This design was run with modified .lib files in place of the original ASAP7 PDK's. Gate delays, capacitances and power were changed (see the excerpt below), so these are not the results of the original ASAP7. The PDK's .lef, .gds and wire RC files are unchanged.

[config.mk]
export PLATFORM = asap7
export DESIGN_NAME = uart_cmd_arbiter
export DESIGN_NICKNAME = d
export VERILOG_FILES = /design/src/rtl/uart_cmd_arbiter.sv
export SDC_FILE = /design/constraint.sdc
export NUM_CORES = 1
export LEC_CHECK = 0
export BUFFER_PORTS_ARGS = -buffer_cell BUFx4_ASAP7_75t_R
export CELL_PAD_IN_SITES_DETAIL_PLACEMENT = 2
export CELL_PAD_IN_SITES_GLOBAL_PLACEMENT = 2
export CORE_MARGIN = 1.2
export CORE_UTILIZATION = 30
export CORNER = WC
export CTS_BUF_LIST = BUFx2_ASAP7_75t_R BUFx4_ASAP7_75t_R BUFx8_ASAP7_75t_R
export CTS_CLUSTER_DIAMETER = 20
export DETAILED_ROUTE_END_ITERATION = 7
export GPL_ROUTABILITY_DRIVEN = 0
export HOLD_SLACK_MARGIN = 8.0
export PLACE_DENSITY_LB_ADDON = 0.1
export SKIP_LAST_GASP = 1
export SYNTH_ARGS = -nofsm -noshare
export SYNTH_HDL_FRONTEND = slang
export SYNTH_SLANG_ARGS = --single-unit
export WC_NLDM_LIB_FILES = /design/modified/asap7sc7p5t_AO_RVT_SS_nldm_211120.lib /design/modified/asap7sc7p5t_INVBUF_RVT_SS_nldm_220122.lib /design/modified/asap7sc7p5t_OA_RVT_SS_nldm_211120.lib /design/modified/asap7sc7p5t_SIMPLE_RVT_SS_nldm_211120.lib /design/modified/asap7sc7p5t_SEQ_RVT_SS_nldm_220123.lib
[constraint.sdc]
# times in ps, capacitances in fF
create_clock -name clk -period 440 [get_ports clk]
set_input_delay 66 -clock clk [delete_from_list [all_inputs] [get_ports clk]]
set_output_delay 66 -clock clk [all_outputs]
set_load 2 [all_outputs]
[src/rtl/uart_cmd_arbiter.sv]
// Round-robin arbiter sharing one UART command engine among N_REQ register-access requesters.
// Latency: grant one cycle after IDLE samples req_vld; response one cycle after the UART returns idle.
// Backpressure: requesters hold req_vld/req_cmd until req_rdy; one transaction in flight at a time.
// Optional build macro UART_ARB_TIMEOUT_EN compiles in the per-transaction timeout counter.
module uart_cmd_arbiter #(
    parameter int N_REQ      = 4,
    parameter int CMD_WIDTH  = 16,
    parameter int READ_WIDTH = 8,
    parameter int TIMEOUT    = 60000
) (
    input  logic                          clk,
    input  logic                          rst_n,
    input  logic [N_REQ-1:0]              req_vld,
    input  logic [N_REQ*CMD_WIDTH-1:0]    req_cmd,
    output logic [N_REQ-1:0]              req_rdy,
    output logic [N_REQ-1:0]              rsp_vld,
    output logic [READ_WIDTH-1:0]         rsp_data,
    output logic                          rsp_err,
    output logic                          busy,
    output logic [$clog2(N_REQ)-1:0]      gnt_id,
    output logic [CMD_WIDTH-1:0]          u_cmd_in,
    output logic                          u_cmd_vld,
    input  logic                          u_cmd_rdy,
    input  logic                          u_read_rdy,
    input  logic [READ_WIDTH-1:0]         u_read_data
);

    localparam int IDW = $clog2(N_REQ);

    typedef enum logic [1:0] {
        S_IDLE  = 2'd0,
        S_ISSUE = 2'd1,
        S_WAIT  = 2'd2,
        S_RESP  = 2'd3
    } state_t;

    state_t                state;
    logic [IDW-1:0]        rr_ptr;
    logic                  is_write;
    logic                  got;
    logic [READ_WIDTH-1:0] rd_buf;

    logic                  pick_vld;
    logic [IDW-1:0]        pick_idx;
    logic [IDW-1:0]        nxt_ptr;
    logic [CMD_WIDTH-1:0]  pick_cmd;
    logic [N_REQ-1:0]      pick_oh;
    logic [N_REQ-1:0]      gnt_oh;
    logic                  tmo_hit;

    // Round-robin pick: first valid requester at or after rr_ptr, wrapping.
    // Walking the offsets downwards lets the smallest offset overwrite the rest.
    always_comb begin
        int j;
        pick_vld = 1'b0;
        pick_idx = '0;
        j        = 0;
        for (int k = N_REQ - 1; k >= 0; k--) begin
            j = int'(rr_ptr) + k;
            if (j >= N_REQ) begin
                j = j - N_REQ;
            end
            if (req_vld[j]) begin
                pick_vld = 1'b1;
                pick_idx = IDW'(j);
            end
        end
    end

    // Command of the picked requester, its one-hot, and the pointer that follows it.
    always_comb begin
        pick_cmd = req_cmd[int'(pick_idx)*CMD_WIDTH +: CMD_WIDTH];
        pick_oh  = {{(N_REQ-1){1'b0}}, 1'b1} << pick_idx;
        gnt_oh   = {{(N_REQ-1){1'b0}}, 1'b1} << gnt_id;
        if (int'(pick_idx) == N_REQ - 1) begin
            nxt_ptr = '0;
        end else begin
            nxt_ptr = pick_idx + IDW'(1);
        end
    end

`ifdef UART_ARB_TIMEOUT_EN
    logic [15:0] tmo_cnt;

    // Transaction age: held at zero in IDLE so it starts from zero on entry to ISSUE.
    always_ff @(posedge clk or negedge rst_n) begin
        if (!rst_n) begin
            tmo_cnt <= '0;
        end else if (state == S_IDLE) begin
            tmo_cnt <= '0;
        end else if (state == S_ISSUE || state == S_WAIT) begin
            tmo_cnt <= tmo_cnt + 16'd1;
        end
    end

    assign tmo_hit = (state == S_ISSUE || state == S_WAIT) &&
                     (tmo_cnt == 16'(TIMEOUT - 1));
`else
    // Without the counter the engine waits for the UART indefinitely.
    assign tmo_hit = 1'b0;
`endif

    // Transaction FSM; every output is registered here.
    always_ff @(posedge clk or negedge rst_n) begin
        if (!rst_n) begin
            state     <= S_IDLE;
            rr_ptr    <= '0;
            is_write  <= 1'b0;
            got       <= 1'b0;
            rd_buf    <= '0;
            req_rdy   <= '0;
            rsp_vld   <= '0;
            rsp_data  <= '0;
            rsp_err   <= 1'b0;
            busy      <= 1'b0;
            gnt_id    <= '0;
            u_cmd_in  <= '0;
            u_cmd_vld <= 1'b0;
        end else begin
            req_rdy <= '0;
            rsp_vld <= '0;
            case (state)
                S_IDLE: begin
                    if (pick_vld) begin
                        gnt_id    <= pick_idx;
                        u_cmd_in  <= pick_cmd;
                        is_write  <= pick_cmd[CMD_WIDTH-1];
                        req_rdy   <= pick_oh;
                        u_cmd_vld <= 1'b1;
                        busy      <= 1'b1;
                        rr_ptr    <= nxt_ptr;
                        got       <= 1'b0;
                        rd_buf    <= '0;
                        state     <= S_ISSUE;
                    end
                end
                S_ISSUE: begin
                    // The UART going busy is acceptance, not completion, so a
                    // timeout in the same cycle still takes effect.
                    if (tmo_hit) begin
                        u_cmd_vld <= 1'b0;
                        rsp_vld   <= gnt_oh;
                        rsp_data  <= '0;
                        rsp_err   <= 1'b1;
                        state     <= S_RESP;
                    end else if (!u_cmd_rdy) begin
                        u_cmd_vld <= 1'b0;
                        state     <= S_WAIT;
                    end
                end
                S_WAIT: begin
                    if (!is_write && u_read_rdy) begin
                        rd_buf <= u_read_data;
                        got    <= 1'b1;
                    end
                    // Completion beats a coincident timeout.
                    if (u_cmd_rdy) begin
                        rsp_vld <= gnt_oh;
                        if (is_write) begin
                            rsp_data <= '0;
                            rsp_err  <= 1'b0;
                        end else if (u_read_rdy) begin
                            rsp_data <= u_read_data;
                            rsp_err  <= 1'b0;
                        end else begin
                            rsp_data <= got ? rd_buf : '0;
                            rsp_err  <= !got;
                        end
                        state <= S_RESP;
                    end else if (tmo_hit) begin
                        rsp_vld  <= gnt_oh;
                        rsp_data <= '0;
                        rsp_err  <= 1'b1;
                        state    <= S_RESP;
                    end
                end
                S_RESP: begin
                    // rsp_vld was pulsed on entry; clear the payload behind it.
                    rsp_data <= '0;
                    rsp_err  <= 1'b0;
                    busy     <= 1'b0;
                    state    <= S_IDLE;
                end
                default: begin
                    state <= S_IDLE;
                end
            endcase
        end
    end

endmodule

[asap7_excerpts/config.mk]
# Excerpt of asap7/config.mk
# A value set with ?= is a default, which the design's own settings replace.
export DONT_USE_CELLS          = *x1p*_ASAP7* *xp*_ASAP7*
export DONT_USE_CELLS          += SDF* ICG*
export IO_PLACER_H             ?= M4
export IO_PLACER_V             ?= M5
export MIN_ROUTING_LAYER       ?= M2
export MIN_CLK_ROUTING_LAYER   ?= M4
export MAX_ROUTING_LAYER       ?= M7
[asap7_excerpts/tech.lef]
# Excerpt of asap7/lef/asap7_tech_1x_201209.lef
LAYER M2
  TYPE ROUTING ;
  DIRECTION HORIZONTAL ;
  WIDTH 0.018 ;
  PITCH 0.045 0.036 ;
END M2
LAYER M3
  TYPE ROUTING ;
  DIRECTION VERTICAL ;
  PITCH 0.036 ;
  WIDTH 0.018 ;
END M3
LAYER M4
  TYPE ROUTING ;
  DIRECTION HORIZONTAL ;
  PITCH 0.048 ;
  WIDTH 0.024 ;
END M4
LAYER M5
  TYPE ROUTING ;
  DIRECTION VERTICAL ;
  PITCH 0.048 ;
  WIDTH 0.024 ;
END M5
LAYER M6
  TYPE ROUTING ;
  DIRECTION HORIZONTAL ;
  PITCH 0.064 ;
  WIDTH 0.032 ;
END M6
LAYER M7
  TYPE ROUTING ;
  DIRECTION VERTICAL ;
  PITCH 0.064 ;
  WIDTH 0.032 ;
  TYPE ROUTING ;
  DIRECTION VERTICAL ;
END M7
# Excerpt of asap7/lef/asap7sc7p5t_28_R_1x_220121a.lef
SITE asap7sc7p5t
  CLASS CORE ;
  SIZE 0.054 BY 0.270 ;
END asap7sc7p5t
[asap7_excerpts/setRC.tcl]
# Excerpt of asap7/setRC.tcl
# kohm/um and fF/um, for estimates until the routed wires are extracted.
set_layer_rc -layer M2 -resistance 4.62311E-02 -capacitance 1.84542E-01
set_layer_rc -layer M3 -resistance 3.63251E-02 -capacitance 1.53955E-01
set_layer_rc -layer M4 -resistance 2.03083E-02 -capacitance 1.89434E-01
set_layer_rc -layer M5 -resistance 1.93005E-02 -capacitance 1.71593E-01
set_layer_rc -layer M6 -resistance 1.18619E-02 -capacitance 1.76146E-01
set_layer_rc -layer M7 -resistance 1.25311E-02 -capacitance 1.47030E-01
set_wire_rc -signal -resistance 3.23151E-02 -capacitance 1.73323E-01
set_wire_rc -clock -resistance 5.13971E-02 -capacitance 1.44549E-01
[asap7_excerpts/modified/cells.lib]
/* modified .lib: these are not the original PDK's values */
/* Excerpt of the modified library that the flow read. It holds, for a selection of cell families,
   the type with the most instances after synthesis (run 1). It also covers part of the worst setup
   path after synthesis (run 1). Delay tables are given for some arcs of that path, cut to the rows
   and columns near its slews and loads. Of an arc's conditions, only those that set its delay on
   the path are kept. The other tables are samples, cut to their first index points. All files have
   the units and conditions of the first. Other cells, attributes and tables are omitted. */
/* /design/modified/asap7sc7p5t_AO_RVT_SS_nldm_211120.lib (modified) */
library (asap7sc7p5t_AO_RVT_SS_nldm_211120) {
  delay_model : table_lookup;
  capacitive_load_unit (1,ff);
  leakage_power_unit : "1pW";
  time_unit : "1ps";
  voltage_unit : "1V";
  nom_voltage : 0.63;
  lu_table_template (delay_template_7x7_x1) {
    variable_1 : input_net_transition;
    variable_2 : total_output_net_capacitance;
  }
  power_lut_template (power_template_7x7_x1) {
    variable_1 : input_transition_time;
    variable_2 : total_output_net_capacitance;
  }
  cell (AO21x1_ASAP7_75t_R) {
    area : 0.08748;
    leakage_power () {
      value : 2090.2;
    }
    pin (Y) {
      direction : output;
      function : "(A1 * A2) + (B)";
      internal_power () {
        related_pin : "B";
        when : "(!A1 * !A2)";
        rise_power (power_template_7x7_x1) {
          index_1 ("5, 10, 20");
          index_2 ("0.72, 1.44");
          values ( \
            "0.151924, 0.156908", \
            "0.147523, 0.1527", \
            "0.139432, 0.144012" \
          );
        }
      }
    }
    pin (A1) {
      direction : input;
      capacitance : 0.601972;
    }
    pin (A2) {
      direction : input;
      capacitance : 0.618055;
    }
    pin (B) {
      direction : input;
      capacitance : 0.619095;
    }
  }
  cell (AO221x1_ASAP7_75t_R) {
    area : 0.1458;
    pin (Y) {
      direction : output;
      function : "(A1 * A2) + (B1 * B2) + (C)";
      timing () {
        related_pin : "C";
        timing_sense : positive_unate;
        timing_type : combinational;
        when : "(A1 * !A2 * B1 * !B2)";
        cell_fall (delay_template_7x7_x1) {
          index_1 ("10, 20");
          index_2 ("0.72, 1.44, 2.88");
          values ( \
            "32.9357, 36.9325, 43.4555", \
            "34.5224, 38.5178, 45.0517" \
          );
        }
      }
    }
    pin (A1) {
      direction : input;
      capacitance : 0.511471;
    }
    pin (A2) {
      direction : input;
      capacitance : 0.473462;
    }
    pin (B1) {
      direction : input;
      capacitance : 0.565878;
    }
    pin (B2) {
      direction : input;
      capacitance : 0.527741;
    }
    pin (C) {
      direction : input;
      capacitance : 0.524037;
    }
  }
}
/* /design/modified/asap7sc7p5t_INVBUF_RVT_SS_nldm_220122.lib (modified) */
library (asap7sc7p5t_INVBUF_RVT_SS_nldm_211120) {
  lu_table_template (delay_template_7x7_x1) {
    variable_1 : input_net_transition;
    variable_2 : total_output_net_capacitance;
  }
  cell (BUFx2_ASAP7_75t_R) {
    area : 0.0729;
    leakage_power () {
      value : 1999.05;
    }
    pin (Y) {
      direction : output;
      function : "A";
    }
    pin (A) {
      direction : input;
      capacitance : 0.54702;
    }
  }
  cell (BUFx6f_ASAP7_75t_R) {
    area : 0.1458;
    pin (Y) {
      direction : output;
      function : "A";
      timing () {
        related_pin : "A";
        timing_sense : positive_unate;
        timing_type : combinational;
        cell_fall (delay_template_7x7_x1) {
          index_1 ("10, 20, 40, 80");
          index_2 ("2.88, 5.76, 11.52, 23.04");
          values ( \
            "18.9938, 21.4823, 25.6701, 33.1737", \
            "21.6061, 24.1444, 28.3786, 35.875", \
            "26.7666, 29.3222, 33.5342, 41.0038", \
            "34.3655, 37.1132, 41.5765, 49.2185" \
          );
        }
      }
    }
    pin (A) {
      direction : input;
      capacitance : 1.20878;
    }
  }
  cell (INVx1_ASAP7_75t_R) {
    area : 0.04374;
    leakage_power () {
      value : 601.084;
    }
    pin (Y) {
      direction : output;
      function : "!A";
    }
    pin (A) {
      direction : input;
      capacitance : 0.596129;
    }
  }
  cell (INVx2_ASAP7_75t_R) {
    area : 0.05832;
    pin (Y) {
      direction : output;
      function : "!A";
      timing () {
        related_pin : "A";
        timing_sense : negative_unate;
        timing_type : combinational;
        cell_rise (delay_template_7x7_x1) {
          index_1 ("20, 40, 80");
          index_2 ("1.44, 2.88, 5.76");
          values ( \
            "9.6681, 12.9904, 19.208", \
            "12.7995, 17.4487, 24.2302", \
            "16.909, 23.35, 32.8991" \
          );
        }
      }
    }
    pin (A) {
      direction : input;
      capacitance : 1.14264;
    }
  }
}
/* /design/modified/asap7sc7p5t_OA_RVT_SS_nldm_211120.lib (modified) */
library (asap7sc7p5t_OA_RVT_SS_nldm_211120) {
  lu_table_template (delay_template_7x7_x1) {
    variable_1 : input_net_transition;
    variable_2 : total_output_net_capacitance;
  }
  power_lut_template (power_template_7x7_x1) {
    variable_1 : input_transition_time;
    variable_2 : total_output_net_capacitance;
  }
  cell (OA211x2_ASAP7_75t_R) {
    area : 0.11664;
    leakage_power () {
      value : 2716.11;
    }
    pin (Y) {
      direction : output;
      function : "(A1 * B * C) + (A2 * B * C)";
      timing () {
        related_pin : "A1";
        timing_sense : positive_unate;
        timing_type : combinational;
        cell_rise (delay_template_7x7_x1) {
          index_1 ("5, 10, 20");
          index_2 ("1.44, 2.88");
          values ( \
            "31.0238, 36.3739", \
            "32.1615, 37.4985", \
            "34.5898, 39.9424" \
          );
        }
      }
      internal_power () {
        related_pin : "C";
        when : "(!A1 * A2 * B)";
        rise_power (power_template_7x7_x1) {
          index_1 ("5, 10");
          index_2 ("1.44, 2.88, 5.76");
          values ( \
            "0.151414, 0.155382, 0.161024", \
            "0.150702, 0.154682, 0.160376" \
          );
        }
      }
    }
    pin (A1) {
      direction : input;
      capacitance : 0.452518;
    }
    pin (A2) {
      direction : input;
      capacitance : 0.481403;
    }
    pin (B) {
      direction : input;
      capacitance : 0.364942;
    }
    pin (C) {
      direction : input;
      capacitance : 0.375156;
    }
  }
}
/* /design/modified/asap7sc7p5t_SIMPLE_RVT_SS_nldm_211120.lib (modified) */
library (asap7sc7p5t_SIMPLE_RVT_SS_nldm_211120) {
  lu_table_template (delay_template_7x7_x1) {
    variable_1 : input_net_transition;
    variable_2 : total_output_net_capacitance;
  }
  cell (AND3x1_ASAP7_75t_R) {
    area : 0.08748;
    pin (Y) {
      direction : output;
      function : "(A * B * C)";
      timing () {
        related_pin : "B";
        timing_sense : positive_unate;
        timing_type : combinational;
        cell_fall (delay_template_7x7_x1) {
          index_1 ("40, 80, 160");
          index_2 ("0.72, 1.44");
          values ( \
            "37.8589, 42.605", \
            "47.3901, 52.3541", \
            "59.5427, 64.9756" \
          );
        }
      }
    }
    pin (A) {
      direction : input;
      capacitance : 0.499288;
    }
    pin (B) {
      direction : input;
      capacitance : 0.465131;
    }
    pin (C) {
      direction : input;
      capacitance : 0.464412;
    }
  }
  cell (AND4x1_ASAP7_75t_R) {
    area : 0.10206;
    leakage_power () {
      value : 1549.41;
    }
    pin (Y) {
      direction : output;
      function : "(A * B * C * D)";
    }
    pin (A) {
      direction : input;
      capacitance : 0.503286;
    }
    pin (B) {
      direction : input;
      capacitance : 0.464956;
    }
    pin (C) {
      direction : input;
      capacitance : 0.461651;
    }
    pin (D) {
      direction : input;
      capacitance : 0.479098;
    }
  }
  cell (NAND2x1_ASAP7_75t_R) {
    area : 0.08748;
    leakage_power () {
      value : 928.109;
    }
    pin (Y) {
      direction : output;
      function : "(!A) + (!B)";
      timing () {
        related_pin : "A";
        timing_sense : negative_unate;
        timing_type : combinational;
        cell_rise (delay_template_7x7_x1) {
          index_1 ("5, 10, 20");
          index_2 ("0.72, 1.44, 2.88");
          values ( \
            "13.2847, 17.497, 25.7443", \
            "14.7439, 18.9924, 27.2739", \
            "17.8835, 22.1063, 30.3881" \
          );
        }
      }
    }
    pin (A) {
      direction : input;
      capacitance : 0.786164;
    }
    pin (B) {
      direction : input;
      capacitance : 0.785777;
    }
  }
  cell (NOR2x1_ASAP7_75t_R) {
    area : 0.08748;
    leakage_power () {
      value : 1176.7;
    }
    pin (Y) {
      direction : output;
      function : "(!A * !B)";
      timing () {
        related_pin : "A";
        timing_sense : negative_unate;
        timing_type : combinational;
        cell_rise (delay_template_7x7_x1) {
          index_1 ("5, 10");
          index_2 ("0.72, 1.44");
          values ( \
            "10.8769, 14.5039", \
            "12.1499, 15.8039" \
          );
        }
      }
    }
    pin (A) {
      direction : input;
      capacitance : 1.00602;
    }
    pin (B) {
      direction : input;
      capacitance : 1.02255;
    }
  }
  cell (OR3x1_ASAP7_75t_R) {
    area : 0.08748;
    leakage_power () {
      value : 949.375;
    }
    pin (Y) {
      direction : output;
      function : "(A) + (B) + (C)";
    }
    pin (A) {
      direction : input;
      capacitance : 0.609589;
    }
    pin (B) {
      direction : input;
      capacitance : 0.567102;
    }
    pin (C) {
      direction : input;
      capacitance : 0.567681;
    }
  }
  cell (OR3x2_ASAP7_75t_R) {
    area : 0.10206;
    pin (Y) {
      direction : output;
      function : "(A) + (B) + (C)";
      timing () {
        related_pin : "C";
        timing_sense : positive_unate;
        timing_type : combinational;
        cell_fall (delay_template_7x7_x1) {
          index_1 ("10, 20");
          index_2 ("5.76, 11.52, 23.04");
          values ( \
            "82.7893, 102.04, 136.116", \
            "85.0839, 104.312, 138.398" \
          );
        }
      }
    }
    pin (A) {
      direction : input;
      capacitance : 0.610211;
    }
    pin (B) {
      direction : input;
      capacitance : 0.564724;
    }
    pin (C) {
      direction : input;
      capacitance : 0.597509;
    }
  }
  cell (TIEHIx1_ASAP7_75t_R) {
    area : 0.04374;
    leakage_power () {
      value : 0.84639;
    }
    pin (H) {
      direction : output;
      function : "1";
    }
  }
  cell (XNOR2x1_ASAP7_75t_R) {
    area : 0.17496;
    leakage_power () {
      value : 3822.17;
    }
    pin (Y) {
      direction : output;
      function : "(A * B) + (!A * !B)";
      timing () {
        related_pin : "A";
        timing_sense : positive_unate;
        timing_type : combinational;
        when : "B";
        cell_rise (delay_template_7x7_x1) {
          index_1 ("5, 10");
          index_2 ("0.72, 1.44, 2.88");
          values ( \
            "29.887, 33.4882, 39.3907", \
            "31.4063, 34.9238, 41.0425" \
          );
        }
      }
    }
    pin (A) {
      direction : input;
      capacitance : 1.22593;
    }
    pin (B) {
      direction : input;
      capacitance : 1.23369;
    }
  }
}
/* /design/modified/asap7sc7p5t_SEQ_RVT_SS_nldm_220123.lib (modified) */
library (asap7sc7p5t_SEQ_RVT_SS_nldm_220123) {
  lu_table_template (delay_template_7x7) {
    variable_1 : input_net_transition;
    variable_2 : total_output_net_capacitance;
  }
  power_lut_template (passive_power_template_7x1) {
    variable_1 : input_transition_time;
  }
  cell (DFFASRHQNx1_ASAP7_75t_R) {
    area : 0.37908;
    leakage_power () {
      value : 4484.92;
    }
    pin (QN) {
      direction : output;
      function : "IQN";
      timing () {
        related_pin : "CLK";
        timing_sense : non_unate;
        timing_type : rising_edge;
        cell_fall (delay_template_7x7) {
          index_1 ("5, 10, 20");
          index_2 ("2.88, 5.76");
          values ( \
            "107.011, 128.177", \
            "108.922, 130.075", \
            "112.716, 133.877" \
          );
        }
      }
    }
    pin (CLK) {
      direction : input;
      capacitance : 0.4904;
      internal_power () {
        when : "(!D * !RESETN * !SETN * !QN)";
        rise_power (passive_power_template_7x1) {
          index_1 ("5, 10");
          values ( \
            "0.399064, 0.396108" \
          );
        }
      }
    }
    pin (D) {
      direction : input;
      capacitance : 0.596426;
    }
    pin (RESETN) {
      direction : input;
      capacitance : 0.795548;
    }
    pin (SETN) {
      direction : input;
      capacitance : 1.15984;
    }
    ff (IQN,IQNN) {
      clear : "!SETN";
      clocked_on : "CLK";
      next_state : "!D";
      preset : "!RESETN";
    }
  }
}
(results with the modified .lib)
## Yosys cells after proc, flatten, opt, wreduce, memory -nomap -nowiden

Cells that the tools add are included.

- Bits of input ports: 80
- Bits in read-only memories: 0
- Flip-flop bits (word level): 51
- Latch bits: 0
- Memories: 0
- Bits in writable memories: 0

- Shift-type cells: 3
- Divide/modulo/power cells: 0
- Mux-type cells: 52
- $mul: 0
- $lt $le $gt $ge: 8
- $add $sub $neg: 8
- Reduce and logical (&&, ||, !) cells: 14
- Bitwise operators: 0
- Eq/ne operators: 8

Operators with widths:

| operator | count |
|---|---|
| $lt 32x4->1 const B | 4 |
| $mux 32 | 4 |
| $shiftx 64x7->16 | 1 |
| $mux 8 | 6 |
| $pmux 8 s2 | 2 |
| $mux 1 | 19 |
| $mux 2 | 8 |
| $mux 4 | 4 |
| $sub 3x3->4 const B | 3 |
| $ge 3x3->1 const B | 3 |
| $reduce_and 3->1 | 3 |
| $bmux 1 s2 | 4 |
| $ne 2x2->1 const B | 4 |
| $pmux 1 s2 | 4 |
| $pmux 2 s4 | 1 |
| $reduce_bool 2->1 | 4 |
| $shl 1x2->4 const A | 2 |
| $add 2x2->3 const B | 2 |
| $reduce_and 2->1 | 3 |
| $eq 2x1->1 const B | 2 |
| $eq 2x2->1 const B | 2 |
| $sub 2x3->4 const B | 1 |
| $add 2x1->3 const B | 1 |
| $ge 2x3->1 const B | 1 |
| 4 further kinds | 5 |

## Logic depth before layout (Yosys ltp)

Gate-level depths: netlist (run 1).

- Depth in word-level cells: 13
- Mapped depth: 7

## Least setup slack after synthesis (run 1)

OpenSTA, ideal clock, no wires.

- Path kind: register -> register
- Start point: register rr_ptr[0]
- End point: register req_rdy[2]
- Data required time: 406.4 ps
- Arrival: 397.8 ps
- Cell stages (with the launch flop): 8
- Setup slack: 8.6 ps
- Cells stage by stage: DFFASRHQNx1 > AND3x1 > AO221x1 > BUFx6f > OR3x2 > BUFx6f > OR3x1 > INVx2

- Cells in the longest elaborated chain, start to end: 13

Ends and longest elaborated chain:

| item | line | source |
|---|---|---|
| start: declaration | 38 | `logic [IDW-1:0] rr_ptr;` |
| start signal: assignment | 131 | `rr_ptr <= nxt_ptr;` |
| $add 2x2->3 | 59 | `j = int'(rr_ptr) + k;` |
| $sub 3x3->4 / $ge 3x3->1 (equally long branches) | 61, 60 |  |
| $mux 32 | 60 | `if (j >= N_REQ) begin` |
| $bmux 1 s2 | 63 | `if (req_vld[j]) begin` |
| $mux 1 (not written as such) (2 in series) | 63 |  |
| $mux 2 (4 in series) | 63 |  |
| $shl 1x2->4 | 73 | `pick_oh = {{(N_REQ-1){1'b0}}, 1'b1} << pick_idx;` |
| $mux 4 * | 124 | `if (pick_vld) begin` |
| $mux 4 * | 122 | `case (state)` |
| end signal: assignment | 128 | `req_rdy <= pick_oh;` |
| end: declaration | 15 | `output logic [N_REQ-1:0] req_rdy,` |

Mark *: on every way between the ends. The rest lies on a longest branch, timed or not. The select of a mux whose other input is x is not followed.
A chain may end at the register's enable or synchronous reset.

## Final worst setup path (run 1)

- Start point: register rr_ptr[1]
- End point: register req_rdy[2]

The elaborated chain is that of the path after synthesis.

## Cells and area after synthesis (run 1), for the excerpt's cell types

Instances and area:

| cell type | count | area of all instances (um^2) |
|---|---|---|
| INVx1 | 60 | 2.624 |
| DFFASRHQNx1 | 50 | 18.954 |
| OA211x2 | 50 | 5.832 |
| AO21x1 | 32 | 2.799 |
| BUFx2 | 25 | 1.822 |
| AO221x1 | 19 | 2.770 |
| AND4x1 | 7 | 0.714 |
| NAND2x1 | 7 | 0.612 |
| OR3x1 | 6 | 0.525 |
| AND3x1 | 5 | 0.437 |
| NOR2x1 | 4 | 0.350 |
| BUFx6f | 3 | 0.437 |
| XNOR2x1 | 1 | 0.175 |
| OR3x2 | 1 | 0.102 |
| INVx2 | 1 | 0.058 |
| TIEHIx1 | 1 | 0.044 |
| other types (11) | 46 | 6.561 |
| all cells | 318 | 44.819 |

## Worst setup path after synthesis (run 1), arc by arc

OpenSTA, ideal clock, no wires.

- Path kind: register -> register
- Clock arrival at the launching flip-flop: 0.0 ps

Arc by arc:

| cell type | timing arc | edges | input transition (ps) | fanout | output load (fF) | arc delay (ps) | output arrival (ps) |
|---|---|---|---|---|---|---|---|
| DFFASRHQNx1 | CLK to QN | rise to fall | 0.0 | 7 | 4.47 | 116.8 | 116.8 |
| AND3x1 | B to Y | fall to fall | 77.2 | 1 | 0.52 | 45.4 | 162.1 |
| AO221x1 | C to Y | fall to fall | 14.8 | 1 | 1.21 | 36.4 | 198.5 |
| BUFx6f | A to Y | fall to fall | 18.2 | 5 | 4.15 | 22.2 | 220.8 |
| OR3x2 | C to Y | fall to fall | 10.8 | 7 | 6.11 | 84.1 | 304.9 |
| BUFx6f | A to Y | fall to fall | 53.9 | 10 | 6.20 | 32.3 | 337.3 |
| OR3x1 | A to Y | fall to fall | 14.3 | 1 | 1.14 | 52.0 | 389.3 |
| INVx2 | A to Y | fall to rise | 27.0 | 1 | 0.60 | 8.5 | 397.8 |

- Arrival: 397.8 ps
- Data required time: 406.4 ps
- Setup slack: 8.6 ps

(results with the modified .lib)
==> flow_summary.rst, run 1 <==
.. list-table::
   :header-rows: 1

   * - Metric
     - Value
   * - Number of library cell types mapped by synthesis
     - 27
   * - Crit path required time
     - 478 ps
   * - Global-route usage over all layers
     - 7.41%
   * - Post-place instance area
     - 60.4 sq um
   * - Post-route clock skew
     - 5.00 ps
   * - Average wire per cell in the routed design
     - 2.30 um
   * - Filler cells
     - between 900 and 1000
   * - Wire length of the first global-routing pass
     - 2010 um
   * - Unrepaired setup endpoints after global routing
     - no
   * - Die W
     - about 15 um
   * - Run status
     - complete, no violations
   * - Die area
     - 214 sq um
   * - Kind of start point of the critical path
     - register
   * - HPWL Detailed
     - 998 um
   * - Fraction of layout instances using a drive strength above 1
     - about 45%
   * - Syn Std Cell Area
     - 44.8 sq um
   * - Worst-case setup margin in the final layout
     - around 23 ps
   * - Synth warn
     - 1
   * - Leftover overflow at the end of global routing
     - 0
   * - Period utilization
     - 94.8%
   * - Portion of the post-synthesis area used by sequential elements
     - 42.3%
   * - Vias post-DR
     - 3830
   * - Site Rows
     - 44
   * - Final core occ
     - between 40% and 50%
   * - Final-report hold violation count
     - 0
   * - Number of DRC violations after detailed routing
     - 0
   * - Starting density of the core
     - 31.1%
   * - Max-slew violation count
     - 0
   * - Detail Route M3 WL
     - 620 um
   * - H-tree depth reported by CTS
     - 2
   * - Number of setup buffers added after CTS
     - 0
   * - Post-Syn Area per Cell
     - ~0.14 sq um
   * - Hold_buf cts
     - 0
   * - Routed wire length
     - 1300 um
   * - Placement-stage worst setup slack
     - 25.5 ps
   * - Cts repair resizes
     - 0
   * - Max FO, Critical Path
     - 11
   * - Critical Path, Cell by Cell
     - AND3x1 -> AO221x1 -> OR3x2 -> OR3x1 -> INVx2
   * - Data arrival time of the critical path
     - 455 ps
   * - Count of maximum capacitance violations
     - 0
   * - TritonRoute pass-1 iters
     - 4
   * - CP Capture Type
     - register
   * - Detailed-routed wire length on M4
     - 118 um
   * - Category of the most critical setup path
     - reg2reg
   * - FF+latch count, synth
     - 50
   * - Maximum number of buffers from clock root to sink
     - 2
   * - Count of antenna diodes in the layout
     - 0
   * - Inserted Clock Buffers
     - 5
   * - Worst slew pin tran
     - 161 ps
   * - Post-route design area
     - 61.0 sq um
   * - Worst IR Drop VDD
     - 0.00239 V
   * - Placed cell count
     - approximately 560
   * - Standard cell with the maximum stage delay on the critical path
     - DFFASRHQNx1_ASAP7_75t_R
   * - Number of clock sinks
     - 50
   * - Clk slew on worst S/H paths
     - between 30 and 40 ps
   * - Buffer cell driving the clock tree root
     - BUFx4_ASAP7_75t_R
   * - Setup-failing EPs final
     - 0
   * - DRT M2 WL
     - 496 um
   * - Drt initial violations
     - 125
   * - Time the final worst path needs with I/O delays and setup
     - 417 ps
   * - Normalized max-slew margin
     - 49.6%
   * - Largest net degree at the start of global routing
     - 51
   * - Worst hold margin
     - 17.9 ps
   * - Via count of the first global-routing pass
     - 3825
   * - Cell Pwr Density
     - roughly 14000 nW/um^2
   * - CTS tree
     - done
   * - Setup_tns
     - 0 ps
   * - Clock network latency to the later pin of the worst-skew pair
     - approximately 63 ps
   * - IO Count
     - 117
   * - Placeable Area
     - 144 sq um
   * - Vias per cell
     - 6.78
   * - Net count, final
     - 557
   * - PnR Total Power
     - 0.841 mW
   * - Gate count after technology mapping
     - 318
   * - Maximum frequency from static timing analysis
     - roughly 2400 MHz
   * - Min-Delay Path Class
     - in2async
   * - Remaining number of nets flagged by the antenna check after routing
     - 0
   * - Area overhead of the layout relative to synthesis
     - 36.2%
   * - Leakage power summed over all cells
     - approximately 700 nW
   * - Die H
     - 14.6 um
   * - Largest stage delay on the critical path
     - 132 ps
   * - Number of buffers added on ports
     - 116
   * - Post-Layout Cell Count
     - roughly 570
-- synth_stat cells --
cell type	count	area, sq um
AND2x2_ASAP7_75t_R	7	0.612
AND3x1_ASAP7_75t_R	5	0.437
AND4x1_ASAP7_75t_R	7	0.714
AO21x1_ASAP7_75t_R	32	2.80
AO221x1_ASAP7_75t_R	19	2.77
AO32x1_ASAP7_75t_R	12	1.40
AOI21x1_ASAP7_75t_R	5	0.583
AOI22x1_ASAP7_75t_R	1	0.146
BUFx2_ASAP7_75t_R	25	1.82
BUFx6f_ASAP7_75t_R	3	0.437
DFFASRHQNx1_ASAP7_75t_R	50	19.0
INVx1_ASAP7_75t_R	60	2.62
INVx2_ASAP7_75t_R	1	0.0583
NAND2x1_ASAP7_75t_R	7	0.612
NAND3x1_ASAP7_75t_R	1	0.160
NOR2x1_ASAP7_75t_R	4	0.350
OA211x2_ASAP7_75t_R	50	5.83
OA21x2_ASAP7_75t_R	2	0.204
OA31x2_ASAP7_75t_R	13	2.84
OAI21x1_ASAP7_75t_R	2	0.233
OR3x1_ASAP7_75t_R	6	0.525
OR3x2_ASAP7_75t_R	1	0.102
OR4x1_ASAP7_75t_R	1	0.102
OR5x1_ASAP7_75t_R	1	0.117
TIEHIx1_ASAP7_75t_R	1	0.0437
XNOR2x1_ASAP7_75t_R	1	0.175
XOR2x2_ASAP7_75t_R	1	0.160
-- layout by cell type (no fill, tap or decap), drive strengths merged --
master / netlist / layout
BUF: 28 / 138
INV: 61 / 61
OA211: 50 / 50
DFFASRHQN: 50 / 50
TIEHI: 1 / 50
AO21: 32 / 32
AO221: 19 / 19
OA31: 13 / 13
AO32: 12 / 12
AND4: 7 / 7
AND2: 7 / 7
NAND2: 7 / 7
OR3: 7 / 7
AND3: 5 / 5
AOI21: 5 / 5
NOR2: 4 / 4
OAI21: 2 / 2
OA21: 2 / 2
AOI22: 1 / 1
OR4: 1 / 1
NAND3: 1 / 1
XOR2: 1 / 1
OR5: 1 / 1
XNOR2: 1 / 1
-- logic make-up (layout without fill, tap and decap cells) --
logic type      after synthesis  count (layout)  synth area share [%]
buf+inv                      89             199                  11.0
simple gates                 40              40                  8.33
flops                        50              50                  42.3
compound gates              136             136                  37.5
other cells                   1              50                0.0976
xor+xnor                      2               2                 0.748
-- power breakdown --
part,internal (mW),switching (mW)
clock,0.0403,0.0345
sequential,0.290,0.0236
combinational,0.284,0.168
total,0.614,0.226
-- sequential cells by signal, indices dropped and copies added (netlist names) --
register   cells
state          2
rsp_err        1
u_cmd_vld      1
got            1
rsp_vld        4
req_rdy        4
rr_ptr         2
busy           1
rsp_data       8
u_cmd_in      16
gnt_id         2
rd_buf         8
-- final cells by class --
class / count / area, sq um / share of cell area, %
inverter: 61 / 2.68 / 4.39
tie: 50 / 2.19 / 3.58
timing repair buffer: 131 / 13.1 / 21.5
sequential: 50 / 19.0 / 31.0
clock buffer: 7 / 0.656 / 1.07
tap: 88 / 2.57 / 4.20
multi-input combinational: 178 / 20.9 / 34.2
-- worst max-delay path, delay by kind of cell (launching register included) --
kind / cells / cell delay [ps]
buf+inv: 1 / 9
flops: 1 / 132
simple gates: 3 / 212
compound gates: 1 / 37
-- per-layer routing --
layer	part of all wire, %	track usage (%)
M2	38	15.3
M3	48	15.0
M4	9.1	3.26
M5	4.8	2.53
M6	0	0
M7	0	0
-- worst paths after layout --
path                            cells past startpoint     endpoint  slack, ps      startpoint
worst min-delay path                                1  rsp_data[6]         18           rst_n
worst min register to register                      1  rsp_data[6]         81     rsp_data[6]
worst max register to register                      5   req_rdy[2]         23       rr_ptr[1]
min in group clk                                    2    rd_buf[5]         28  u_read_data[5]
max in group asynchronous                           1   rsp_vld[2]        375           rst_n
worst max-delay path                                5   req_rdy[2]         23       rr_ptr[1]
Power figures use the tool's default switching activity.
==> run 2, diff against run 1 <==
--- a/config.mk
+++ b/config.mk
@@ -17,6 +17,7 @@
 export GPL_ROUTABILITY_DRIVEN = 0
 export HOLD_SLACK_MARGIN = 8.0
 export PLACE_DENSITY_LB_ADDON = 0.1
+export REMOVE_ABC_BUFFERS = 1
 export SKIP_LAST_GASP = 1
 export SYNTH_ARGS = -nofsm -noshare
 export SYNTH_HDL_FRONTEND = slang
(results with the modified .lib)
==> run 2 against run 1 <==
Against the previous run: critical path depth increased by 1; global-route usage is essentially flat; sequential power about the same; routed wire length up 0.15%; power up 2.4%; clock power is 15% higher; final cell count increased by 0.88%.
==> flow_summary.rst, run 2 (synthesis results as in run 1) <==
.. list-table::
   :header-rows: 1

   * - Metric
     - Value
   * - Run status
     - complete, no violations (unchanged)
   * - Period utilization
     - 91.9% (was 94.8%)
   * - Setup-failing EPs final
     - 0 (unchanged)
   * - Leakage power summed over all cells
     - 705 nW (was 696 nW)
   * - Cts repair resizes
     - 0 (unchanged)
   * - Cell Pwr Density
     - 14000 nW/um^2 (was 13800 nW/um^2)
   * - Min-Delay Path Class
     - in2async (unchanged)
   * - Clk slew on worst S/H paths
     - 35 ps (was 33 ps)
   * - Critical Path Most Common Cell
     - AO221x1_ASAP7_75t_R
   * - Vias post-DR
     - 3843 (was 3830)
   * - Hold_buf cts
     - 0 (unchanged)
   * - Fraction of power spent switching nets
     - 26.8% (was 26.9%)
   * - Final core occ
     - 42.6% (was 42.3%)
   * - Inserted Clock Buffers
     - 5 (unchanged)
   * - TritonRoute pass-1 iters
     - 4 (unchanged)
   * - Count of maximum capacitance violations
     - 0 (unchanged)
   * - IO Count
     - 117 (unchanged)
   * - Fraction of layout instances using a drive strength above 1
     - 45.2% (was 44.7%)
   * - Unrepaired setup endpoints after global routing
     - no (unchanged)
   * - Worst slew pin tran
     - 174 ps (was 161 ps)
   * - H-tree depth reported by CTS
     - 2 (unchanged)
   * - Die H
     - 14.6 um (unchanged)
   * - Wire length of the first global-routing pass
     - 2020 um (was 2010 um)
   * - Count of antenna diodes in the layout
     - 0 (unchanged)
   * - Crit path required time
     - 500 ps (was 478 ps)
   * - Power share of the combinational group
     - 53.9% (was 53.8%)
   * - Starting density of the core
     - 31.1% (unchanged)
   * - Kind of start point of the critical path
     - register (unchanged)
   * - Die W
     - 14.6 um (unchanged)
   * - Largest reg by FF count
     - u_cmd_in (unchanged)
   * - Normalized max-slew margin
     - 45.7% (was 49.6%)
   * - Die area
     - 214 sq um (unchanged)
   * - Leftover overflow at the end of global routing
     - 0 (unchanged)
   * - Filler cells
     - 915 (was 925)
   * - Site Rows
     - 44 (unchanged)
   * - Max reg flops
     - 16 (unchanged)
   * - Remaining number of nets flagged by the antenna check after routing
     - 0 (unchanged)
   * - Int Pwr
     - 0.630 mW (was 0.614 mW)
   * - Critical Path, Cell by Cell
     - AND3x1 -> AO221x1 -> OR3x2 -> BUFx2 -> AO21x1 -> AO221x1 (was AND3x1 -> AO221x1 -> OR3x2 -> OR3x1 -> INVx2)
   * - Max-slew violation count
     - 0 (unchanged)
   * - Global-route usage over all layers
     - 7.43% (was 7.41%)
   * - Time the final worst path needs with I/O delays and setup
     - 405 ps (was 417 ps)
   * - Max FO, Critical Path
     - 11 (unchanged)
   * - Placeable Area
     - 144 sq um (unchanged)
   * - Setup_tns
     - 0 ps (unchanged)
   * - Number of buffers added on ports
     - 116 (unchanged)
   * - Via count of the first global-routing pass
     - 3982 (was 3825)
   * - Net count, final
     - 561 (was 557)
   * - Standard cell with the maximum stage delay on the critical path
     - DFFASRHQNx1_ASAP7_75t_R (unchanged)
   * - Top Registers
     - u_cmd_in: 16 flops, rd_buf: 8 flops, rsp_data: 8 flops (unchanged)
   * - Largest stage delay on the critical path
     - 116 ps (was 132 ps)
   * - Worst IR Drop VDD
     - 0.00296 V (was 0.00239 V)
   * - Vias per cell
     - 6.74 (was 6.78)
   * - Buffer cell driving the clock tree root
     - BUFx4_ASAP7_75t_R (unchanged)
   * - Final-report hold violation count
     - 0 (unchanged)
   * - Number of DRC violations after detailed routing
     - 0 (unchanged)
   * - Post-Layout Cell Count
     - 570 (was 565)
   * - Number of clock sinks
     - 50 (unchanged)
   * - CTS tree
     - done (unchanged)
   * - Clock network latency to the later pin of the worst-skew pair
     - 64 ps (was 63 ps)
   * - Most common cell after layout, fill and taps aside
     - BUFx4_ASAP7_75t_R (unchanged)
   * - Data arrival time of the critical path
     - 465 ps (was 455 ps)
   * - Post-route clock skew
     - 4.51 ps (was 5.00 ps)
   * - Proportion of power drawn by flip-flops and latches
     - 36.1% (was 37.3%)
   * - Largest net degree at the start of global routing
     - 51 (unchanged)
   * - Commonest non-fill, non-tap cells in the layout
     - 121 x BUFx4_ASAP7_75t_R, 60 x INVx1_ASAP7_75t_R, 50 x OA211x2_ASAP7_75t_R, 50 x DFFASRHQNx1_ASAP7_75t_R, 50 x TIEHIx1_ASAP7_75t_R (unchanged)
   * - Area overhead of the layout relative to synthesis
     - 37.3% (was 36.2%)
   * - Routed wire length
     - 1300 um (about the same)
   * - Number of setup buffers added after CTS
     - 0 (unchanged)
   * - Maximum frequency from static timing analysis
     - 2470 MHz (was 2400 MHz)
   * - HPWL Detailed
     - 1000 um (was 998 um)
   * - Category of the most critical setup path
     - reg2reg (unchanged)
   * - CP Capture Type
     - register (unchanged)
   * - Drt initial violations
     - 110 (was 125)
   * - Placed cell count
     - 562 (was 558)
   * - Switch Pwr
     - 0.231 mW (was 0.226 mW)
   * - Average wire per cell in the routed design
     - 2.28 um (was 2.30 um)
   * - Part of the power in the clock network
     - 10.0% (was 8.9%)
   * - Maximum number of buffers from clock root to sink
     - 2 (unchanged)
[run 2: changes by cell type in the layout (fill, tap and decap cells not counted)]
cell               before  now
BUFx8_ASAP7_75t_R       0    1
BUFx2_ASAP7_75t_R      14   15
BUFx3_ASAP7_75t_R       0    1
INVx3_ASAP7_75t_R       0    1
INVx4_ASAP7_75t_R       0    1
[run 2: power groups by stage]
| stage | sequential, mW | combinational [mW] | clock [mW] |
|---|---|---|---|
| 2_1_floorplan | 0.319 | 0.261 | 0 |
| 3_3_place_gp | 0.315 | 0.466 | 0 |
| 3_5_place_dp | 0.317 | 0.469 | 0 |
| 4_1_cts | 0.311 | 0.469 | 0.0871 |
| 5_1_grt | 0.313 | 0.484 | 0.0899 |
| 6_report | 0.311 | 0.464 | 0.0858 |
[run 2: critical path: cells and delay by family (launching register included)]
kind / cells / cell delay, ps
buffers and inverters: 1 / 49
flip-flops: 1 / 116
AO/OA/AOI/OAI: 3 / 96
AND/OR/NAND/NOR: 2 / 139
[run 2: layout make-up]
cell class / instances / area [sq um] / area share, %
timing repair buffer: 135 / 13.4 / 21.8
clock buffer: 6 / 0.685 / 1.11
tie: 50 / 2.19 / 3.55
clock inverter: 2 / 0.160 / 0.261
sequential: 50 / 19.0 / 30.8
inverter: 61 / 2.68 / 4.36
multi-input combinational: 178 / 20.9 / 33.9
tap: 88 / 2.57 / 4.17
[run 2: per-layer routing]
metal | GRT usage (%) | wire length (um)
M2 | 14.8 | 466
M3 | 15.2 | 636
M4 | 3.21 | 124
M5 | 3.04 | 73
M6 | 0 | 0
M7 | 0 | 0
[run 2: path summary, 6_finish.rpt]
| kind | startpoint | endpoint | slack, ps | cells after the start |
|---|---|---|---|---|
| worst min register to register | rsp_data[0] | rsp_data[0] | 80 | 1 |
| worst max-delay path | rr_ptr[1] | u_cmd_in[12] | 35 | 6 |
| worst max register to register | rr_ptr[1] | u_cmd_in[12] | 35 | 6 |
| max in group asynchronous | rst_n | u_cmd_in[14] | 373 | 1 |
| min in group clk | u_read_data[3] | rd_buf[3] | 24 | 2 |
| worst min-delay path | rst_n | rsp_data[1] | 9 | 1 |
[run 2: stage by stage]
stage | worst slack (ps) | area (sq um) | hold WS [ps] | total power, mW
2_1_floorplan | -84.3 | 44.7 | 36.9 | 0.580
3_3_place_gp | 49.2 | 60.7 | 81.8 | 0.781
3_5_place_dp | 38.3 | 60.7 | 82.2 | 0.785
4_1_cts | 36.4 | 61.5 | 18.4 | 0.868
5_1_grt | 29.9 | 61.5 | 9.51 | 0.887
6_report | 35.4 | 61.5 | 8.60 | 0.861
==> run 3, diff against run 2 <==
--- a/config.mk
+++ b/config.mk
@@ -5,11 +5,12 @@
 export SDC_FILE = /design/constraint.sdc
 export NUM_CORES = 1
 export LEC_CHECK = 0
+export ABC_AREA = 1
 export BUFFER_PORTS_ARGS = -buffer_cell BUFx4_ASAP7_75t_R
 export CELL_PAD_IN_SITES_DETAIL_PLACEMENT = 2
 export CELL_PAD_IN_SITES_GLOBAL_PLACEMENT = 2
 export CORE_MARGIN = 1.2
-export CORE_UTILIZATION = 30
+export CORE_UTILIZATION = 31
 export CORNER = WC
 export CTS_BUF_LIST = BUFx2_ASAP7_75t_R BUFx4_ASAP7_75t_R BUFx8_ASAP7_75t_R
 export CTS_CLUSTER_DIAMETER = 20
(results with the modified .lib)
==> run 3 against run 2 <==
Against the previous run: combinational power rose by 96%; worst setup slack got worse by 24 ps; clock skew barely moved; global-route usage fell by 0.36 points; utilization rose by 1.2 points; critical path type unchanged; critical endpoint is now u_cmd_in[13].
==> flow_summary.rst, run 3 <==
.. list-table::
   :header-rows: 1

   * - Metric
     - Value
   * - Die W
     - 15.5 um (was 14.6 um)
   * - Gate count after technology mapping
     - 403 (was 318)
   * - Max-slew violation count
     - 0 (unchanged)
   * - Run status
     - complete, no violations (unchanged)
   * - Fraction of synthesis flops using an asynchronous set or reset pin
     - 100% (unchanged)
   * - Leakage power summed over all cells
     - 786 nW (was 705 nW)
   * - H-tree depth reported by CTS
     - 2 (unchanged)
   * - Data arrival time of the critical path
     - 468 ps (was 465 ps)
   * - Die H
     - 15.5 um (was 14.6 um)
   * - Max FO, Critical Path
     - 5 (was 11)
   * - Kind of start point of the critical path
     - register (unchanged)
   * - Largest area contributor in the synthesized netlist
     - DFFASRHQNx1_ASAP7_75t_R (unchanged)
   * - Time the final worst path needs with I/O delays and setup
     - 428 ps (was 405 ps)
   * - Category of the most critical setup path
     - reg2reg (unchanged)
   * - Synth top cells by count
     - 68 x INVx1_ASAP7_75t_R, 65 x NOR2x1_ASAP7_75t_R, 54 x AOI21x1_ASAP7_75t_R, 50 x DFFASRHQNx1_ASAP7_75t_R, 32 x OAI21x1_ASAP7_75t_R (was 60 x INVx1_ASAP7_75t_R, 50 x DFFASRHQNx1_ASAP7_75t_R, 50 x OA211x2_ASAP7_75t_R, 32 x AO21x1_ASAP7_75t_R, 25 x BUFx2_ASAP7_75t_R)
   * - Synth warn
     - 1 (unchanged)
   * - Worst IR Drop VDD
     - 0.00549 V (was 0.00296 V)
   * - Number of library cell types mapped by synthesis
     - 26 (was 27)
   * - Largest reg by FF count
     - u_cmd_in (unchanged)
   * - Number of DRC violations after detailed routing
     - 0 (unchanged)
   * - Wire length of the first global-routing pass
     - 2180 um (was 2020 um)
   * - Clock network latency to the later pin of the worst-skew pair
     - 65 ps (was 64 ps)
   * - Die area
     - 239 sq um (was 214 sq um)
   * - Share of the synthesized area in the top cell type
     - 35.9% (was 42.3%)
   * - Remaining number of nets flagged by the antenna check after routing
     - 0 (unchanged)
   * - Normalized max-slew margin
     - 48.4% (was 45.7%)
   * - Count of antenna diodes in the layout
     - 0 (unchanged)
   * - Average wire per cell in the routed design
     - 2.03 um (was 2.28 um)
   * - DRT M2 WL
     - 526 um (was 466 um)
   * - TritonRoute pass-1 iters
     - 4 (unchanged)
   * - Detailed-routed wire length on M4
     - 109 um (was 124 um)
   * - Top cells by area in the synthesized netlist
     - DFFASRHQNx1_ASAP7_75t_R 36%, AOI21x1_ASAP7_75t_R 12%, NOR2x1_ASAP7_75t_R 11%, NAND3x1_ASAP7_75t_R 8.2%, OAI21x1_ASAP7_75t_R 7.1% (was DFFASRHQNx1_ASAP7_75t_R 42%, OA211x2_ASAP7_75t_R 13%, OA31x2_ASAP7_75t_R 6.3%, AO21x1_ASAP7_75t_R 6.2%, AO221x1_ASAP7_75t_R 6.2%)
   * - Period utilization
     - 97.3% (was 91.9%)
   * - CTS tree
     - done (unchanged)
   * - Post-Layout Cell Count
     - 688 (was 570)
   * - Top Registers
     - u_cmd_in: 16 flops, rd_buf: 8 flops, rsp_data: 8 flops (unchanged)
   * - Largest net degree at the start of global routing
     - 51 (unchanged)
   * - Synth Flop Type
     - DFFASRHQNx1_ASAP7_75t_R (unchanged)
   * - Vias post-DR
     - 4196 (was 3843)
   * - Vias per cell
     - 6.10 (was 6.74)
   * - Inserted Clock Buffers
     - 5 (unchanged)
   * - Timing startpoint of the critical path
     - rr_ptr[0] (was rr_ptr[1])
   * - Worst slew pin tran
     - 165 ps (was 174 ps)
   * - Fraction of layout instances using a drive strength above 1
     - 30.8% (was 45.2%)
   * - Number of buffers added on ports
     - 116 (unchanged)
   * - Final-report hold violation count
     - 0 (unchanged)
   * - CP Capture Type
     - register (unchanged)
   * - Max reg flops
     - 16 (unchanged)
   * - Count of maximum capacitance violations
     - 0 (unchanged)
   * - Buffer cell driving the clock tree root
     - BUFx4_ASAP7_75t_R (unchanged)
   * - Syn Std Cell Area
     - 52.8 sq um (was 44.8 sq um)
   * - Maximum frequency from static timing analysis
     - 2330 MHz (was 2470 MHz)
   * - FF+latch count, synth
     - 50 (unchanged)
   * - Detail Route M3 WL
     - 696 um (was 636 um)
   * - Min-Delay Path Class
     - in2async (unchanged)
   * - HPWL Detailed
     - 1100 um (was 1000 um)
   * - Most common cell after layout, fill and taps aside
     - BUFx4_ASAP7_75t_R (unchanged)
   * - Leftover overflow at the end of global routing
     - 0 (unchanged)
   * - Site Rows
     - 47 (was 44)
   * - Placeable Area
     - 164 sq um (was 144 sq um)
   * - Worst-case setup margin in the final layout
     - 11.7 ps (was 35.4 ps)
   * - R2R Path Start
     - rr_ptr[0] (was rr_ptr[1])
   * - Placed cell count
     - 660 (was 562)
   * - Maximum number of buffers from clock root to sink
     - 2 (unchanged)
   * - Number of clock sinks
     - 50 (unchanged)
   * - Via count of the first global-routing pass
     - 4179 (was 3982)
   * - Post-route clock skew
     - 4.50 ps (was 4.51 ps)
   * - Cell Pwr Density
     - 17900 nW/um^2 (was 14000 nW/um^2)
   * - Net count, final
     - 673 (was 561)
   * - Post-Syn Area per Cell
     - 0.131 sq um (was 0.141 sq um)
   * - IO Count
     - 117 (unchanged)
   * - Area overhead of the layout relative to synthesis
     - 36.4% (was 37.3%)
   * - Filler cells
     - 1095 (was 915)
   * - Setup-failing EPs final
     - 0 (unchanged)
   * - Commonest non-fill, non-tap cells in the layout
     - 121 x BUFx4_ASAP7_75t_R, 68 x INVx1_ASAP7_75t_R, 65 x NOR2x1_ASAP7_75t_R, 54 x AOI21x1_ASAP7_75t_R (was 121 x BUFx4_ASAP7_75t_R, 60 x INVx1_ASAP7_75t_R, 50 x OA211x2_ASAP7_75t_R, 50 x DFFASRHQNx1_ASAP7_75t_R, 50 x TIEHIx1_ASAP7_75t_R)
   * - Starting density of the core
     - 32.1% (was 31.1%)
   * - Drt initial violations
     - 93 (was 110)
   * - Global-route usage over all layers
     - 7.07% (was 7.43%)
   * - Routed wire length
     - 1400 um (was 1300 um)
   * - Clk slew on worst S/H paths
     - 37 ps (was 35 ps)
   * - Placement-stage worst setup slack
     - -12.1 ps (was 38.3 ps)
   * - Crit path required time
     - 480 ps (was 500 ps)
   * - Most used standard cell by instance count after synthesis
     - INVx1_ASAP7_75t_R (unchanged)
   * - Portion of the post-synthesis area used by sequential elements
     - 35.9% (was 42.3%)
## run 3: cell types whose count changed after synthesis, sizes merged, moves of 13 or more
cell	previous run	this run
NOR2	4	66
OA211	50	0
AOI21	5	54
OAI21	2	32
NAND2	7	33
NAND3	1	27
AO221	19	0
OA31	13	0
## run 3: critical path, stage by stage (launching register included)
cell and delay (ps):
DFFASRHQNx1_ASAP7_75t_R 109, BUFx6f_ASAP7_75t_R 31, BUFx3_ASAP7_75t_R 24, NAND2x2_ASAP7_75t_R 16
OAI21x1_ASAP7_75t_R 19, BUFx3_ASAP7_75t_R 25, OA21x2_ASAP7_75t_R 35, INVx1_ASAP7_75t_R 12
NOR2x1_ASAP7_75t_R 20, NOR2x1_ASAP7_75t_R 26, INVx1_ASAP7_75t_R 18, NOR2x2_ASAP7_75t_R 15
BUFx6f_ASAP7_75t_R 23, AOI21x1_ASAP7_75t_R 13, AOI21x1_ASAP7_75t_R 13
## run 3: area by class of cell
| cell class | count | area [sq um] | share of cell area, % |
|---|---|---|---|
| Clock buffer | 5 | 0.510 | 0.708 |
| Clock inverter | 3 | 0.262 | 0.364 |
| Inverter | 72 | 3.24 | 4.49 |
| Multi-Input combinational cell | 260 | 28.7 | 39.8 |
| Sequential cell | 50 | 19.0 | 26.3 |
| Tap cell | 94 | 2.74 | 3.80 |
| Tie cell | 50 | 2.19 | 3.04 |
| Timing Repair Buffer | 154 | 15.5 | 21.5 |
## run 3: final timing paths
check | to | slack, ps | cells past startpoint
worst max-delay path | u_cmd_in[13] | 12 | 14
worst min-delay path | rd_buf[7] | 13 | 1
worst max register to register | u_cmd_in[13] | 12 | 14
worst min register to register | u_cmd_in[14] | 88 | 3
max in group asynchronous | gnt_id[1] | 377 | 1
min in group clk | u_cmd_in[11] | 18 | 3
## run 3: where the power goes
group,internal [mW],switching [mW]
sequential,0.282,0.0193
combinational,0.477,0.433
clock,0.0370,0.0406
## run 3: repair_timing
action | 4_1_cts | 5_1_grt
hold endpoints to repair | 0 | 0
setup endpoints to repair | 16 | 19
hold buffers | 0 | 0
pin swaps | 1 | 7
setup buffers | 2 | 18
resized for setup | 6 | 14
## run 3: kinds of logic (layout without fill, tap and decap cells)
family                 Yosys count  count (layout)  synth area share [%]
AND/OR/NAND/NOR                136             136                  27.4
buffers and inverters           92             234                  10.3
AO/OA/AOI/OAI                  124             124                  26.4
flip-flops                      50              50                  35.9
other                            1              50                0.0828
## run 3: layer usage
metal / part of all wire (%) / global-route usage (%)
M7: 0 / 0
M3: 50 / 14.7
M5: 4.5 / 2.31
M6: 0 / 0
M2: 38 / 14.0
M4: 7.8 / 3.26
## run 3: metrics by stage
stage          TNS, ps  utilization [%]  hold WS (ps)  total power, mW  instance area, sq um
6_report             0             43.8          13.0             1.29                  72.0
5_1_grt          -26.6             43.8          10.5             1.34                  72.0
4_1_cts          -1.55             42.7          14.0             1.23                  70.2
3_5_place_dp      -160             42.0          89.6             1.14                  69.1
3_3_place_gp     -40.4             42.0          88.7             1.13                  69.1
2_1_floorplan    -4574                -          36.9            0.889                  52.8
